File: config.mk
export PLATFORM = ihp-sg13g2
export DESIGN_NAME = cmp_arbiter_flat
export DESIGN_NICKNAME = d
export VERILOG_FILES = /design/src/rtl/cmp_arbiter_if.sv /design/src/rtl/cmp_arbiter.sv /design/src/flat_wrapper.sv
export SDC_FILE = /design/constraint.sdc
export NUM_CORES = 1
export LEC_CHECK = 0
export BUFFER_PORTS_ARGS = -buffer_cell sg13g2_buf_1
export CAP_MARGIN = 10
export CORE_MARGIN = 22
export CORE_UTILIZATION = 47
export DETAILED_ROUTE_END_ITERATION = 7
export GPL_TIMING_DRIVEN = 0
export HOLD_SLACK_MARGIN = 0.02
export PLACE_DENSITY_LB_ADDON = 0.05
export SYNTH_ARGS = -nofsm -noshare
export SYNTH_HDL_FRONTEND = slang
export SYNTH_SLANG_ARGS = --single-unit
export TNS_END_PERCENT = 5
File: constraint.sdc
create_clock -name clk -period 1 [get_ports clk]
set_clock_uncertainty 0.15 [all_clocks]
set_input_delay 0.1 -clock clk [delete_from_list [all_inputs] [get_ports clk]]
set_output_delay 0.1 -clock clk [all_outputs]
set_load 0.01 [all_outputs]
File: src/rtl/cmp_arbiter_if.sv
// rtl/cmp_arbiter_if.sv - requester and shared-comparator signal bundle for cmp_arbiter
interface cmp_arbiter_if;
  logic       req0;
  logic [1:0] a0;
  logic [1:0] b0;
  logic       req1;
  logic [1:0] a1;
  logic [1:0] b1;
  logic       gnt0;
  logic       gnt1;
  logic       done0;
  logic       done1;
  logic       res_lt;
  logic       res_gt;
  logic       res_eq;
  logic [1:0] cmp_a;
  logic [1:0] cmp_b;
  logic       cmp_lt;
  logic       cmp_gt;
  logic       cmp_eq;

  modport master (
    output req0, a0, b0, req1, a1, b1,
    input  gnt0, gnt1, done0, done1, res_lt, res_gt, res_eq
  );

  modport slave (
    input  req0, a0, b0, req1, a1, b1, cmp_lt, cmp_gt, cmp_eq,
    output gnt0, gnt1, done0, done1, res_lt, res_gt, res_eq, cmp_a, cmp_b
  );

  modport comparator (
    input  cmp_a, cmp_b,
    output cmp_lt, cmp_gt, cmp_eq
  );
endinterface

File: src/rtl/cmp_arbiter.sv
// rtl/cmp_arbiter.sv - round-robin arbiter and sequencer for a shared 2-bit magnitude comparator
module cmp_arbiter #(
  parameter bit RR_INIT = 1'b0,
  parameter int CNT_W   = 8
) (
  input  logic             clk,
  input  logic             reset,
  cmp_arbiter_if.slave     bus,
  output logic             busy,
  output logic             err,
  output logic [CNT_W-1:0] lookups
);
  localparam logic [1:0] ST_IDLE   = 2'd0;
  localparam logic [1:0] ST_LOOKUP = 2'd1;
  localparam logic [1:0] ST_DONE   = 2'd2;

  logic [1:0] state;
  logic       ptr;
  logic       win;
  logic       any_req;
  logic       pick;
  logic       one_hot;

  assign any_req = bus.req0 | bus.req1;
  // Under contention the pointer decides; otherwise the lone requester wins.
  assign pick    = (bus.req0 & bus.req1) ? ptr : bus.req1;
  assign one_hot = (bus.cmp_lt ^ bus.cmp_gt ^ bus.cmp_eq)
                 & ~(bus.cmp_lt & bus.cmp_gt & bus.cmp_eq);
  assign busy    = (state != ST_IDLE);

  always_ff @(posedge clk) begin
    if (reset) begin
      state      <= ST_IDLE;
      ptr        <= RR_INIT;
      win        <= 1'b0;
      bus.gnt0   <= 1'b0;
      bus.gnt1   <= 1'b0;
      bus.done0  <= 1'b0;
      bus.done1  <= 1'b0;
      bus.cmp_a  <= 2'd0;
      bus.cmp_b  <= 2'd0;
      bus.res_lt <= 1'b0;
      bus.res_gt <= 1'b0;
      bus.res_eq <= 1'b0;
      err        <= 1'b0;
      lookups    <= '0;
    end else begin
      case (state)
        ST_IDLE: begin
          if (any_req) begin
            state     <= ST_LOOKUP;
            win       <= pick;
            ptr       <= ~pick;
            bus.gnt0  <= ~pick;
            bus.gnt1  <= pick;
            bus.cmp_a <= pick ? bus.a1 : bus.a0;
            bus.cmp_b <= pick ? bus.b1 : bus.b0;
          end
        end
        ST_LOOKUP: begin
          state      <= ST_DONE;
          bus.res_lt <= bus.cmp_lt;
          bus.res_gt <= bus.cmp_gt;
          bus.res_eq <= bus.cmp_eq;
          if (!one_hot) begin
            err <= 1'b1;
          end
          bus.done0  <= ~win;
          bus.done1  <= win;
        end
        ST_DONE: begin
          state     <= ST_IDLE;
          bus.done0 <= 1'b0;
          bus.done1 <= 1'b0;
          bus.gnt0  <= 1'b0;
          bus.gnt1  <= 1'b0;
          lookups   <= lookups + CNT_W'(1);
        end
        default: begin
          state <= ST_IDLE;
        end
      endcase
    end
  end
endmodule
File: src/flat_wrapper.sv
// flat-port wrapper written by rule: the top's interface ports become plain ports
module cmp_arbiter_flat 
#(
  parameter bit RR_INIT = 1'b0,
  parameter int CNT_W   = 8
)
  (clk, reset, busy, err, lookups, bus_req0, bus_a0, bus_b0, bus_req1, bus_a1, bus_b1, bus_cmp_lt, bus_cmp_gt, bus_cmp_eq, bus_gnt0, bus_gnt1, bus_done0, bus_done1, bus_res_lt, bus_res_gt, bus_res_eq, bus_cmp_a, bus_cmp_b);
  cmp_arbiter_if bus_i ();
  input  logic clk;
  input  logic reset;
  output logic busy;
  output logic err;
  output logic [CNT_W-1:0] lookups;
  input wire logic [$bits(bus_i.req0)-1:0] bus_req0;
  input wire logic [$bits(bus_i.a0)-1:0] bus_a0;
  input wire logic [$bits(bus_i.b0)-1:0] bus_b0;
  input wire logic [$bits(bus_i.req1)-1:0] bus_req1;
  input wire logic [$bits(bus_i.a1)-1:0] bus_a1;
  input wire logic [$bits(bus_i.b1)-1:0] bus_b1;
  input wire logic [$bits(bus_i.cmp_lt)-1:0] bus_cmp_lt;
  input wire logic [$bits(bus_i.cmp_gt)-1:0] bus_cmp_gt;
  input wire logic [$bits(bus_i.cmp_eq)-1:0] bus_cmp_eq;
  output wire logic [$bits(bus_i.gnt0)-1:0] bus_gnt0;
  output wire logic [$bits(bus_i.gnt1)-1:0] bus_gnt1;
  output wire logic [$bits(bus_i.done0)-1:0] bus_done0;
  output wire logic [$bits(bus_i.done1)-1:0] bus_done1;
  output wire logic [$bits(bus_i.res_lt)-1:0] bus_res_lt;
  output wire logic [$bits(bus_i.res_gt)-1:0] bus_res_gt;
  output wire logic [$bits(bus_i.res_eq)-1:0] bus_res_eq;
  output wire logic [$bits(bus_i.cmp_a)-1:0] bus_cmp_a;
  output wire logic [$bits(bus_i.cmp_b)-1:0] bus_cmp_b;
  assign bus_i.req0 = bus_req0;
  assign bus_i.a0 = bus_a0;
  assign bus_i.b0 = bus_b0;
  assign bus_i.req1 = bus_req1;
  assign bus_i.a1 = bus_a1;
  assign bus_i.b1 = bus_b1;
  assign bus_i.cmp_lt = bus_cmp_lt;
  assign bus_i.cmp_gt = bus_cmp_gt;
  assign bus_i.cmp_eq = bus_cmp_eq;
  assign bus_gnt0 = bus_i.gnt0;
  assign bus_gnt1 = bus_i.gnt1;
  assign bus_done0 = bus_i.done0;
  assign bus_done1 = bus_i.done1;
  assign bus_res_lt = bus_i.res_lt;
  assign bus_res_gt = bus_i.res_gt;
  assign bus_res_eq = bus_i.res_eq;
  assign bus_cmp_a = bus_i.cmp_a;
  assign bus_cmp_b = bus_i.cmp_b;
  cmp_arbiter #(.RR_INIT(RR_INIT), .CNT_W(CNT_W)) u_core (.clk(clk), .reset(reset), .bus(bus_i), .busy(busy), .err(err), .lookups(lookups));
endmodule
Word level (Yosys, flattened, before mapping)
Index checks and enable logic that the tools add are counted.
- add/sub/neg operators: 1
- multipliers: 0
- div/mod/pow operators: 0
- magnitude comparators: 0
- equality and inequality tests: 3
- shift operators: 0
- muxes and demuxes: 11
- bitwise logic cells: 11
- reduce and logical (&&, ||, !) cells: 7
- operator list (operator ; count):
    adder 8 x 1 -> 8 bit, second input constant ; 1
    one-hot mux 1 bit (2 select lines) ; 4
    two-way mux 2 bit ; 3
    AND reduction 2 bit ; 3
    nonzero test 2 bit ; 3
    bitwise AND 1 bit ; 4
    NOT 1 bit ; 4
    one-hot mux 2 bit (2 select lines) ; 1
    two-way mux 1 bit ; 3
    == test 2 x 1 -> 1 bit, second input constant ; 1
    == test 2 bit, second input constant ; 1
    logical NOT 2 bit ; 1
    != test 2 x 1 -> 1 bit, second input constant ; 1
    bitwise XOR 1 bit ; 2
    bitwise OR 1 bit ; 1
- bits in registers: 24
- latch bits: 0
- RAM bits: 0
- bits in read-only memories: 0
- input port bits: 15
- output and inout bits: 21
- word-level logic and storage cells: 47
- memories: 0

Logic depth before layout (Yosys ltp)
Gate-level depths: netlist of run 1.
- depth after elaboration: 6
- mapped depth: 5
- gate-level depth less buffers: 4

Worst setup path after synthesis of run 1
No wires, ideal clock.
- path kind: flip-flop to flip-flop
- start: register u_core.lookups[0]
- end: register u_core.lookups[7]
- library setup time: 0.124 ns
- arrival: 0.752 ns
- path slack: -0.026 ns
- stages on the path, launching flop included: 5
- path buffers: 0
- clock period less this slack: 1.026 ns
- cells stage by stage: dfrbpq_1 > nand3b_1 > nor4_2 > xnor2_1 > nor2_1
- cells in the longest elaborated chain, start to end: 1
- ends and longest elaborated chain (item ; line ; text):
    from (decl) ; cmp_arbiter.sv:11 ; output logic [CNT_W-1:0] lookups
    from (signal assigned) ; cmp_arbiter.sv:77 ; lookups <= lookups + CNT_W'(1);
    adder 8 x 1 -> 8 bit ; cmp_arbiter.sv:77 ;
Every way passes these cells.
A chain may end at the register's enable or synchronous reset.

Worst setup path after layout of run 1
- start: register u_core.state[0]
- end: output busy
- cells in the longest elaborated chain, start to end: 1
- ends and longest elaborated chain (item ; line ; text):
    from (decl) ; cmp_arbiter.sv:17 ; logic [1:0] state;
    from (signal assigned) ; cmp_arbiter.sv:33 ; state <= ST_IDLE;
    from (signal assigned) ; cmp_arbiter.sv:51 ; state <= ST_LOOKUP;
    from (signal assigned) ; cmp_arbiter.sv:61 ; state <= ST_DONE;
    nonzero test 2 bit ; cmp_arbiter.sv:29 ; assign busy = (state != ST_IDLE);
    to (decl) ; flat_wrapper.sv:11 ; output logic busy;
Every way passes these cells.

==> results of run 1 <==
-- flip-flops by register name, indices dropped and copies added (netlist names), 2 cells and up --
name and flops:
u_core.lookups 8, u_core.state 2, u_core.bus.cmp_b 2, u_core.bus.cmp_a 2
-- critical path, stage by stage, from the launching register on --
cell,delay (ns)
dfrbpq_2,0.21
buf_8,0.08
buf_16,0.07
nor2_2,0.11
inv_1,0.08
buf_2,0.09
-- worst max-delay path by stage --
stage	start	cells past startpoint	slack (ns)	endpoint
final	u_core.state[0]	5	-0.10	busy
after floorplan	u_core.lookups[0]	4	-0.01	u_core.lookups[6]
after global routing	u_core.state[0]	5	-0.16	busy
after detailed placement	u_core.state[0]	6	-0.31	u_core.bus.cmp_a[1]
after CTS	u_core.state[1]	6	-0.09	u_core.bus.cmp_a[1]
after global placement	u_core.state[0]	5	-0.11	u_core.bus.cmp_a[1]
-- cell type report --
| class | count | area share, % |
|---|---|---|
| repair buffers | 65 | 23.40 |
| inverters | 6 | 1.210 |
| multi-input cells | 85 | 27.84 |
| flip-flops and latches | 24 | 37.64 |
| clock buffers | 5 | 1.441 |
| plain buffers | 6 | 2.939 |
| tie cells | 24 | 5.533 |
-- metrics by stage --
stage,total power (µW),instance area [µm²]
after floorplan,1517,2313
after global placement,1579,2553
after detailed placement,1588,2589
after CTS,1957,3101
after global routing,2032,3148
final,1968,3148
-- layer usage --
metal / wire length, µm / up-vias
Metal1: - / 596
Metal2: 2786 / 483
Metal3: 1816 / 36
Metal4: 154 / 2
Metal5: 3 / -
-- cells in the final DEF (no fill, tap or decap), types with 4 or more instances in the layout --
cell,synthesis,final
nand4_1,5,5
a22oi_1,6,6
inv_1,6,5
buf_1,3,43
buf_2,0,8
dlygate4sd3_1,0,16
buf_8,3,4
o21ai_1,7,7
a21oi_1,12,11
tiehi,1,24
xnor2_1,6,6
nor2_1,17,14
nor2_2,1,4
nand2_1,13,9
dfrbpq_2,0,5
nor2b_1,4,4
nand2_2,0,4
dfrbpq_1,24,19
-- logic make-up after synthesis --
kind of cell / share of synthesized area (%)
AND/OR/NAND/NOR: 21.05
AO/OA/AOI/OAI: 11.06
flip-flops: 54.78
buffers and inverters: 5.833
XOR/XNOR: 6.087
multiplexers: 0.8454
other: 0.3382
-- power by group --
group	internal (µW)	total [µW]	switching [µW]
Clock	100	297	196
Sequential	1350	1370	21.5
Combinational	158	298	139
-- repair_timing --
| item | CTS | global route |
|---|---|---|
| setup endpoints to repair | 24 | 23 |
| hold buffers | 16 | 0 |
| setup buffers | 11 | 0 |
| resized for setup | 16 | 12 |
| endpoints found under the hold margin | 10 | 0 |
| pin swaps | 11 | 7 |
==> metrics, run 1 <==
root buf cell=buf_2; Crit Path Category=reg -> out; Metal3 usage in global routing=around 7.5%; critical path peak fanout=8; post-synthesis cell count=roughly 120; Slew @ Worst Pin=about 0.21 ns; fin crit share=110.3%; footprint of the multi-input gates=roughly 880 µm²; DR vias=around 1100; number of global-route vias before repair=about 1100; Final GP Congestion=0.5080; Worst Hold End=u_core.bus.cmp_b[0]; initial core utilization=49.71%; Die ar.=12450 µm²; CTS max path bufs=2; cell depth of the worst flop-to-flop path=7; Die Ht=between 100 and 150 µm; post-synthesis cell area=between 2000 and 2500 µm²; Metal2 GRT Util=between 10% and 20%; tap cells=0; # fillers=roughly 210; first-pass GRT wire length=roughly 7300 µm; Global Route Usage Sum=about 5.5%; WL final=roughly 4800 µm; initial antenna violation count=0; highest clock rate=approximately 0.91 GHz; Rows=17; Hold Slack=slightly below 0.08 ns; CTS Sinks=24; crit path launch type=flip-flop; hpwl dp=approximately 3300 µm; Synth Flop Type=dfrbpq_1; total number of H-tree levels=2; most frequent cells after synthesis=dfrbpq_1, nor2_1, nand2_1; Mean Syn Cell Area=approximately 18 µm²; fin crit period=between 1 and 1.5 ns; Synthesis Warnings=1; Worst EP required=around 0.75 ns; Synth area leaders=dfrbpq_1, nor2_1, a21oi_1; GR peak layer=Metal2; initial DRC count=just under 90; RSZ-0062 raised after global routing=true; CTS tree=built; pins over their fanout limit=0; Reg2Reg Setup Slack=-0.10 ns; post-synthesis register bit count=24; Worst R2R End=u_core.bus.gnt1; Setup WS pre-CTS=-0.3126 ns; setup violators final=12; Metal4 GRT Util=less than 1%; antenna cells=0; Num CTS Buffers=5; share of the synthesized area in the top cell type=between 50% and 60%; Die Width=111.6 µm; Final Instance Count excl. Fillers=between 200 and 250; Reg clk slew, reported paths=approximately 0.080 ns; DRT Pass-1 Iters=4; # port buffers=33; arrival time at the worst endpoint=between 0.8 and 0.9 ns; outcome=finished with violations; endpoints failing hold=0; library cells used by synthesis=22; fin worst setup slack=-0.1030 ns; failing checks=setup timing; total core area=about 4300 µm²; clock latency on the worst-skew pair=approximately 0.21 ns; Boundary Pins=36; placed insts=183; Layout area overhead=46.66%; Synth area leader=dfrbpq_1; Hold Path Stages=4; hold path startpoint=bus_req0; count leader, synth=dfrbpq_1; global route overflow=0; reg-to-reg critical path startpoint=u_core.state[1]; Max-slew headroom=91.62%; Hold Path Class=in -> reg; setup TNS=-0.7713 ns; number of nets in the layout=~230; DRC viols=0; register area=about 1200 µm²; largest net degree at the start of global routing=9; fraction of layout cells with a size suffix above 1=between 10% and 20%; post-synthesis sequential area ratio=between 50% and 60%; Pwr per Cell Area=roughly 630 nW/µm²; crit end category=output port; Layout Utilization=72.90%; vias per inst=a little over 5; Pins Over Slew Limit=0; DR WL/cell=between 20 and 25 µm; Final ANT Viol Nets=0; Leak=~0.093 µW; Max-cap violations=0; maximum VDD drop=0.007151 V
Power figures use the tool's default switching activity.
==> run 2, diff against run 1 <==
- RECOVER_POWER: unset -> 100
- SETUP_SLACK_MARGIN: unset -> 0.2
==> run 2 against run 1 <==
Against the previous run: the flow finishes with violations (hold timing, setup timing); routed wire length fell by 0.71%; combinational power fell by 5%; maximum frequency up 0.40%; first-iteration DRC count decreased by 15%; sequential power is essentially flat; clock-buffer cell count up 3; worst hold slack got worse by 0.13 ns; critical path depth is 1 higher; global-route usage down 0.15 points; critical endpoint is now u_core.bus.cmp_a[1].
==> metrics, run 2 (synthesis gave the netlist of run 1 again) <==
outcome=finished with violations (unchanged); failing checks=hold timing, setup timing (was setup timing); Hold Path Class=in -> reg (unchanged); Die Width=111.6 µm (unchanged); Slew @ Worst Pin=0.2076 ns (was 0.2102 ns); Switch Pwr=361.9 µW (was 357.0 µW); Num CTS Buffers=5 (unchanged); WL final=4726 µm (was 4760 µm); Hold Slack=-0.05131 ns (was 0.07849 ns); antenna cells=0 (unchanged); Metal3 Wirelength=1785 µm (was 1816 µm); pins over their fanout limit=0 (unchanged); commonest non-fill, non-tap cells in the layout=buf_1, tiehi, dfrbpq_1 (unchanged); Leak=0.09611 µW (was 0.09257 µW); crit end category=flip-flop (was output port); fraction of layout cells with a size suffix above 1=14.49% (was 16.74%); Die ar.=12450 µm² (unchanged); fin area=3079 µm² (was 3148 µm²); maximum VDD drop=0.006260 V (was 0.007151 V); Reg power frac=68.7% (was 69.8%); RSZ-0062 raised after global routing=true (unchanged); Int Pwr=1631 µW (was 1611 µW); Comb power frac=14.1% (was 15.1%); largest net degree at the start of global routing=9 (unchanged); CTS tree=built (unchanged); Global Route Usage Sum=5.358% (was 5.508%); fin crit period=1.099 ns (was 1.103 ns); Die Ht=111.6 µm (unchanged); arrival time at the worst endpoint=1.02 ns (was 0.85 ns); setup violators final=18 (was 12); # fillers=213 (was 206); Final ANT Viol Nets=0 (unchanged); Clk pwr share=17.1% (was 15.1%); initial antenna violation count=0 (unchanged); DR vias=1072 (was 1117); initial core utilization=49.71% (unchanged); first-pass GRT wire length=7200 µm (was 7336 µm); # port buffers=33 (unchanged); root buf cell=buf_2 (unchanged); Net Sw Frac=18.16% (was 18.14%); Reg clk slew, reported paths=0.09 ns (was 0.08 ns); critical path peak fanout=5 (was 8); DR WL/cell=22.08 µm (was 22.14 µm); Crit Path Category=reg -> reg (was reg -> out); leading cell type in the layout, fill and taps excluded=buf_1 (unchanged); global route overflow=0 (unchanged); Pins Over Slew Limit=0 (unchanged); highest clock rate=0.9102 GHz (was 0.9066 GHz); Layout area overhead=43.45% (was 46.66%); Reg2Reg Setup Slack=-0.1 ns (was -0.10 ns); CTS max path bufs=2 (unchanged); DRC viols=0 (unchanged); number of global-route vias before repair=1109 (was 1143); setup TNS=-0.9404 ns (was -0.7713 ns); total core area=4318 µm² (unchanged); fin worst setup slack=-0.09868 ns (was -0.1030 ns); vias per inst=5.009 (was 5.195); hpwl dp=3435 µm (was 3293 µm); endpoints failing hold=2 (was 0); CTS Sinks=24 (unchanged); Metal4 wire length=164 µm (was 154 µm); Rows=17 (unchanged); total number of H-tree levels=2 (unchanged); fin crit share=109.9% (was 110.3%); Layout Utilization=71.30% (was 72.90%); number of nets in the layout=228 (was 232); Pwr per Cell Area=647.2 nW/µm² (was 625.3 nW/µm²); DRT Pass-1 Iters=4 (unchanged); clock latency on the worst-skew pair=0.20 ns (was 0.21 ns); Max-slew headroom=91.72% (was 91.62%); crit path launch type=flip-flop (unchanged); initial DRC count=74 (was 87); Final GP Congestion=0.5049 (was 0.5080); hold_buf cts=12 (was 16); max reg flops=8 (unchanged); placed cell areas=2591 µm² (was 2589 µm²); wl on Metal2=2777 µm (was 2786 µm); tap cells=0 (unchanged); Worst EP required=0.92 ns (was 0.75 ns); Power, Total=1993 µW (was 1968 µW); Boundary Pins=36 (unchanged); Max-cap violations=0 (unchanged); most flop-heavy register=u_core.lookups (unchanged)
run 2: cell types whose count changed in the layout (fill, tap and decap cells not counted), sizes merged:
cell	delta
buf	+3
dlygate4sd3	-4
run 2: cell type report:
| class | instances | area, µm² | share of cell area (%) |
|---|---|---|---|
| plain buffers | 6 | 92.53 | 3.005 |
| clock buffers | 8 | 67.13 | 2.180 |
| inverters | 6 | 36.29 | 1.179 |
| multi-input cells | 85 | 863.7 | 28.05 |
| flip-flops and latches | 24 | 1179 | 38.30 |
| tie cells | 24 | 174.2 | 5.657 |
| repair buffers | 61 | 665.9 | 21.63 |
run 2: power groups by stage:
stage | combinational (µW) | sequential, µW | clock (µW)
2_1_floorplan | 117 | 1400 | 0
3_3_place_gp | 185 | 1390 | 0
3_5_place_dp | 195 | 1400 | 0
4_1_cts | 267 | 1370 | 353
5_1_grt | 306 | 1370 | 384
6_report | 282 | 1370 | 341
run 2: layer usage:
metal / up-vias / part of all wire, % / track usage, %
Metal5: - / 0 / 0
Metal4: 0 / 3.5 / 0.4274
Metal3: 24 / 38 / 7.353
Metal2: 457 / 59 / 14.69
Metal1: 591 / - / -
run 2: final timing paths:
path	start	endpoint	cells past startpoint
worst max-delay path	u_core.state[1]	u_core.bus.cmp_a[1]	6
worst min register to register	u_core.err	u_core.err	2
worst max register to register	u_core.state[1]	u_core.bus.cmp_a[1]	6
worst min-delay path	bus_a0[1]	u_core.bus.cmp_a[1]	3
run 2: worst max-delay path, cell delays in order, from the launching register on:
cell      delay (ns)
dfrbpq_2        0.21
buf_8           0.08
buf_16          0.07
nor2_2          0.12
buf_8           0.12
nand4_1         0.12
a21oi_1         0.09
run 2: through the flow:
step           hold slack (ns)  setup WS [ns]  cells
6_report              -0.05131       -0.09868    214
5_1_grt               -0.05538        -0.1548    214
4_1_cts               -0.05720        -0.1061    212
3_5_place_dp            0.1321        -0.3421    183
3_3_place_gp            0.1292        -0.1074    178
2_1_floorplan          0.05576     -0.0002325    145
run 2: repair_timing:
| item | CTS | global route |
|---|---|---|
| pin swaps | 10 | 13 |
| endpoints found under the hold margin | 10 | 3 |
| setup buffers | 9 | 2 |
| gates resized for setup | 16 | 14 |
| endpoints found under the setup margin | 28 | 39 |
==> run 3, diff against run 2 <==
- TNS_END_PERCENT: 5 -> unset
==> run 3 against run 2 <==
Against the previous run: the flow still finishes with violations (hold timing, setup timing); largest cell class unchanged; worst hold slack got worse by 0.015 ns; critical endpoint is now u_core.err; sequential share of layout area fell by 3.1 points; total power rose by 2.2%; via count rose by 13%; critical path type unchanged; non-clock buffer count rose by 15; maximum frequency rose by 1.3%; register-to-register slack barely moved; critical path depth rose by 2; routed wire length rose by 9.7%; flip-flop and latch count did not move.
==> metrics, run 3 (synthesis gave the netlist of run 1 again) <==
Pins Over Slew Limit=0 (unchanged); endpoints failing hold=4 (was 2); wl on Metal2=3038 µm (was 2777 µm); fraction of layout cells with a size suffix above 1=33.33% (was 14.49%); crit path launch type=flip-flop (unchanged); fin crit period=1.085 ns (was 1.099 ns); most flop-heavy register=u_core.lookups (unchanged); fin crit share=108.5% (was 109.9%); commonest non-fill, non-tap cells in the layout=buf_1, tiehi, buf_2 (was buf_1, tiehi, dfrbpq_1); crit end category=flip-flop (unchanged); Hold Path Stages=3 (unchanged); Boundary Pins=36 (unchanged); max reg flops=8 (unchanged); Worst EP required=0.92 ns (about the same); DRC viols=0 (unchanged); tap cells=0 (unchanged); critical path peak fanout=5 (unchanged); Hold Slack=-0.06583 ns (was -0.05131 ns); DR vias=1212 (was 1072); largest net degree at the start of global routing=9 (unchanged); initial antenna violation count=0 (unchanged); Leak=0.08886 µW (was 0.09611 µW); Slew @ Worst Pin=0.2225 ns (was 0.2076 ns); Final GP Congestion=0.4975 (was 0.5049); hold_buf cts=9 (was 12); CTS Sinks=24 (unchanged); failing checks=hold timing, setup timing (unchanged); first-pass GRT wire length=7725 µm (was 7200 µm); DR WL/cell=22.74 µm (was 22.08 µm); highest clock rate=0.9218 GHz (was 0.9102 GHz); Global Route Usage Sum=5.683% (was 5.358%); Die Width=111.6 µm (unchanged); total core area=4318 µm² (unchanged); Die ar.=12450 µm² (unchanged); placed insts=183 (unchanged); setup violators final=21 (was 18); top sig layer=Metal5 (was Metal4); total number of H-tree levels=2 (unchanged); arrival time at the worst endpoint=1.01 ns (was 1.02 ns); Metal4 wire length=116 µm (was 164 µm); vias per inst=5.316 (was 5.009); maximum VDD drop=0.007255 V (was 0.006260 V); clock latency on the worst-skew pair=0.20 ns (about the same); root buf cell=buf_2 (unchanged); Power, Total=2036 µW (was 1993 µW); Reg clk slew, reported paths=0.08 ns (was 0.09 ns); initial core utilization=49.71% (unchanged); # fillers=168 (was 213); Die Ht=111.6 µm (unchanged); fin worst setup slack=-0.08481 ns (was -0.09868 ns); pins over their fanout limit=0 (unchanged); outcome=finished with violations (unchanged); Metal3 Wirelength=2027 µm (was 1785 µm); initial DRC count=74 (unchanged); hpwl dp=3458 µm (was 3435 µm); global route overflow=0 (unchanged); number of global-route vias before repair=1188 (was 1109); CTS tree=built (unchanged); DRT Pass-1 Iters=6 (was 4); Pwr per Cell Area=598.9 nW/µm² (was 647.2 nW/µm²); Max-slew headroom=91.12% (was 91.72%); # port buffers=33 (unchanged); Rows=17 (unchanged); cell depth of the worst flop-to-flop path=8 (was 6); RSZ-0062 raised after global routing=true (unchanged); Crit Path Category=reg -> reg (unchanged); WL final=5184 µm (was 4726 µm); antenna cells=0 (unchanged); Hold Path Class=in -> reg (unchanged); Layout Utilization=78.74% (was 71.30%); CTS max path bufs=2 (unchanged); Layout area overhead=58.41% (was 43.45%); number of nets in the layout=243 (was 228); Num CTS Buffers=5 (unchanged); Final Instance Count excl. Fillers=228 (was 214); Max-cap violations=0 (unchanged); leading cell type in the layout, fill and taps excluded=buf_1 (unchanged); Final ANT Viol Nets=0 (unchanged)
## run 3: what timing repair did
item / 4_1_cts / 5_1_grt
gates resized for setup: 40 / 33
endpoints found under the hold margin: 9 / 4
pin swaps: 26 / 16
setup endpoints to repair: 29 / 41
setup buffers: 23 / 6
## run 3: worst paths after layout
check                  startpoint                   to  slack, ns
setup / recovery  u_core.state[0]           u_core.err      -0.08
hold / removal          bus_b0[0]  u_core.bus.cmp_b[0]      -0.07
setup reg to reg  u_core.state[0]           u_core.err      -0.08
hold reg to reg        u_core.err           u_core.err       0.16
## run 3: per-stage QoR
stage	instance area, µm²	setup WS (ns)	TNS, ns	hold WS [ns]
2_1_floorplan	2326	-0.0001706	-0.0001706	0.05576
4_1_cts	3224	-0.04509	-0.4699	-0.06296
3_5_place_dp	2602	-0.2971	-2.833	0.1393
3_3_place_gp	2566	-0.08478	-0.5040	0.1239
6_report	3400	-0.08481	-1.230	-0.06583
5_1_grt	3400	-0.1341	-2.186	-0.07494
## run 3: worst max-delay path, stage by stage, from the launching register on
cell and delay (ns):
dfrbpq_2 0.21, buf_8 0.08, buf_16 0.07, buf_2 0.07, buf_8 0.07, inv_4 0.03, nor2_2 0.13, a21oi_2 0.10
nor2_2 0.06
## run 3: report_power, final
part | switching, µW | total [µW] | internal (µW)
sequential | 22.4 | 1380 | 1350
combinational | 157 | 336 | 179
clock | 201 | 324 | 122
total | 381 | 2040 | 1660
## run 3: metal layers
metal	GRT usage, %	vias to the layer above
Metal2	16.36	555
Metal1	-	620
Metal5	0	-
Metal3	7.556	35
Metal4	0	2
## run 3: area by class of cell
class / count / area [µm²] / area share [%]
Multi-Input combinational cell: 85 / 925.3 / 27.21
Inverter: 6 / 45.36 / 1.334
Buffer: 6 / 92.53 / 2.721
Sequential cell: 24 / 1196 / 35.17
Timing Repair Buffer: 76 / 907.2 / 26.68
Tie cell: 24 / 174.2 / 5.123
Clock buffer: 7 / 59.88 / 1.761
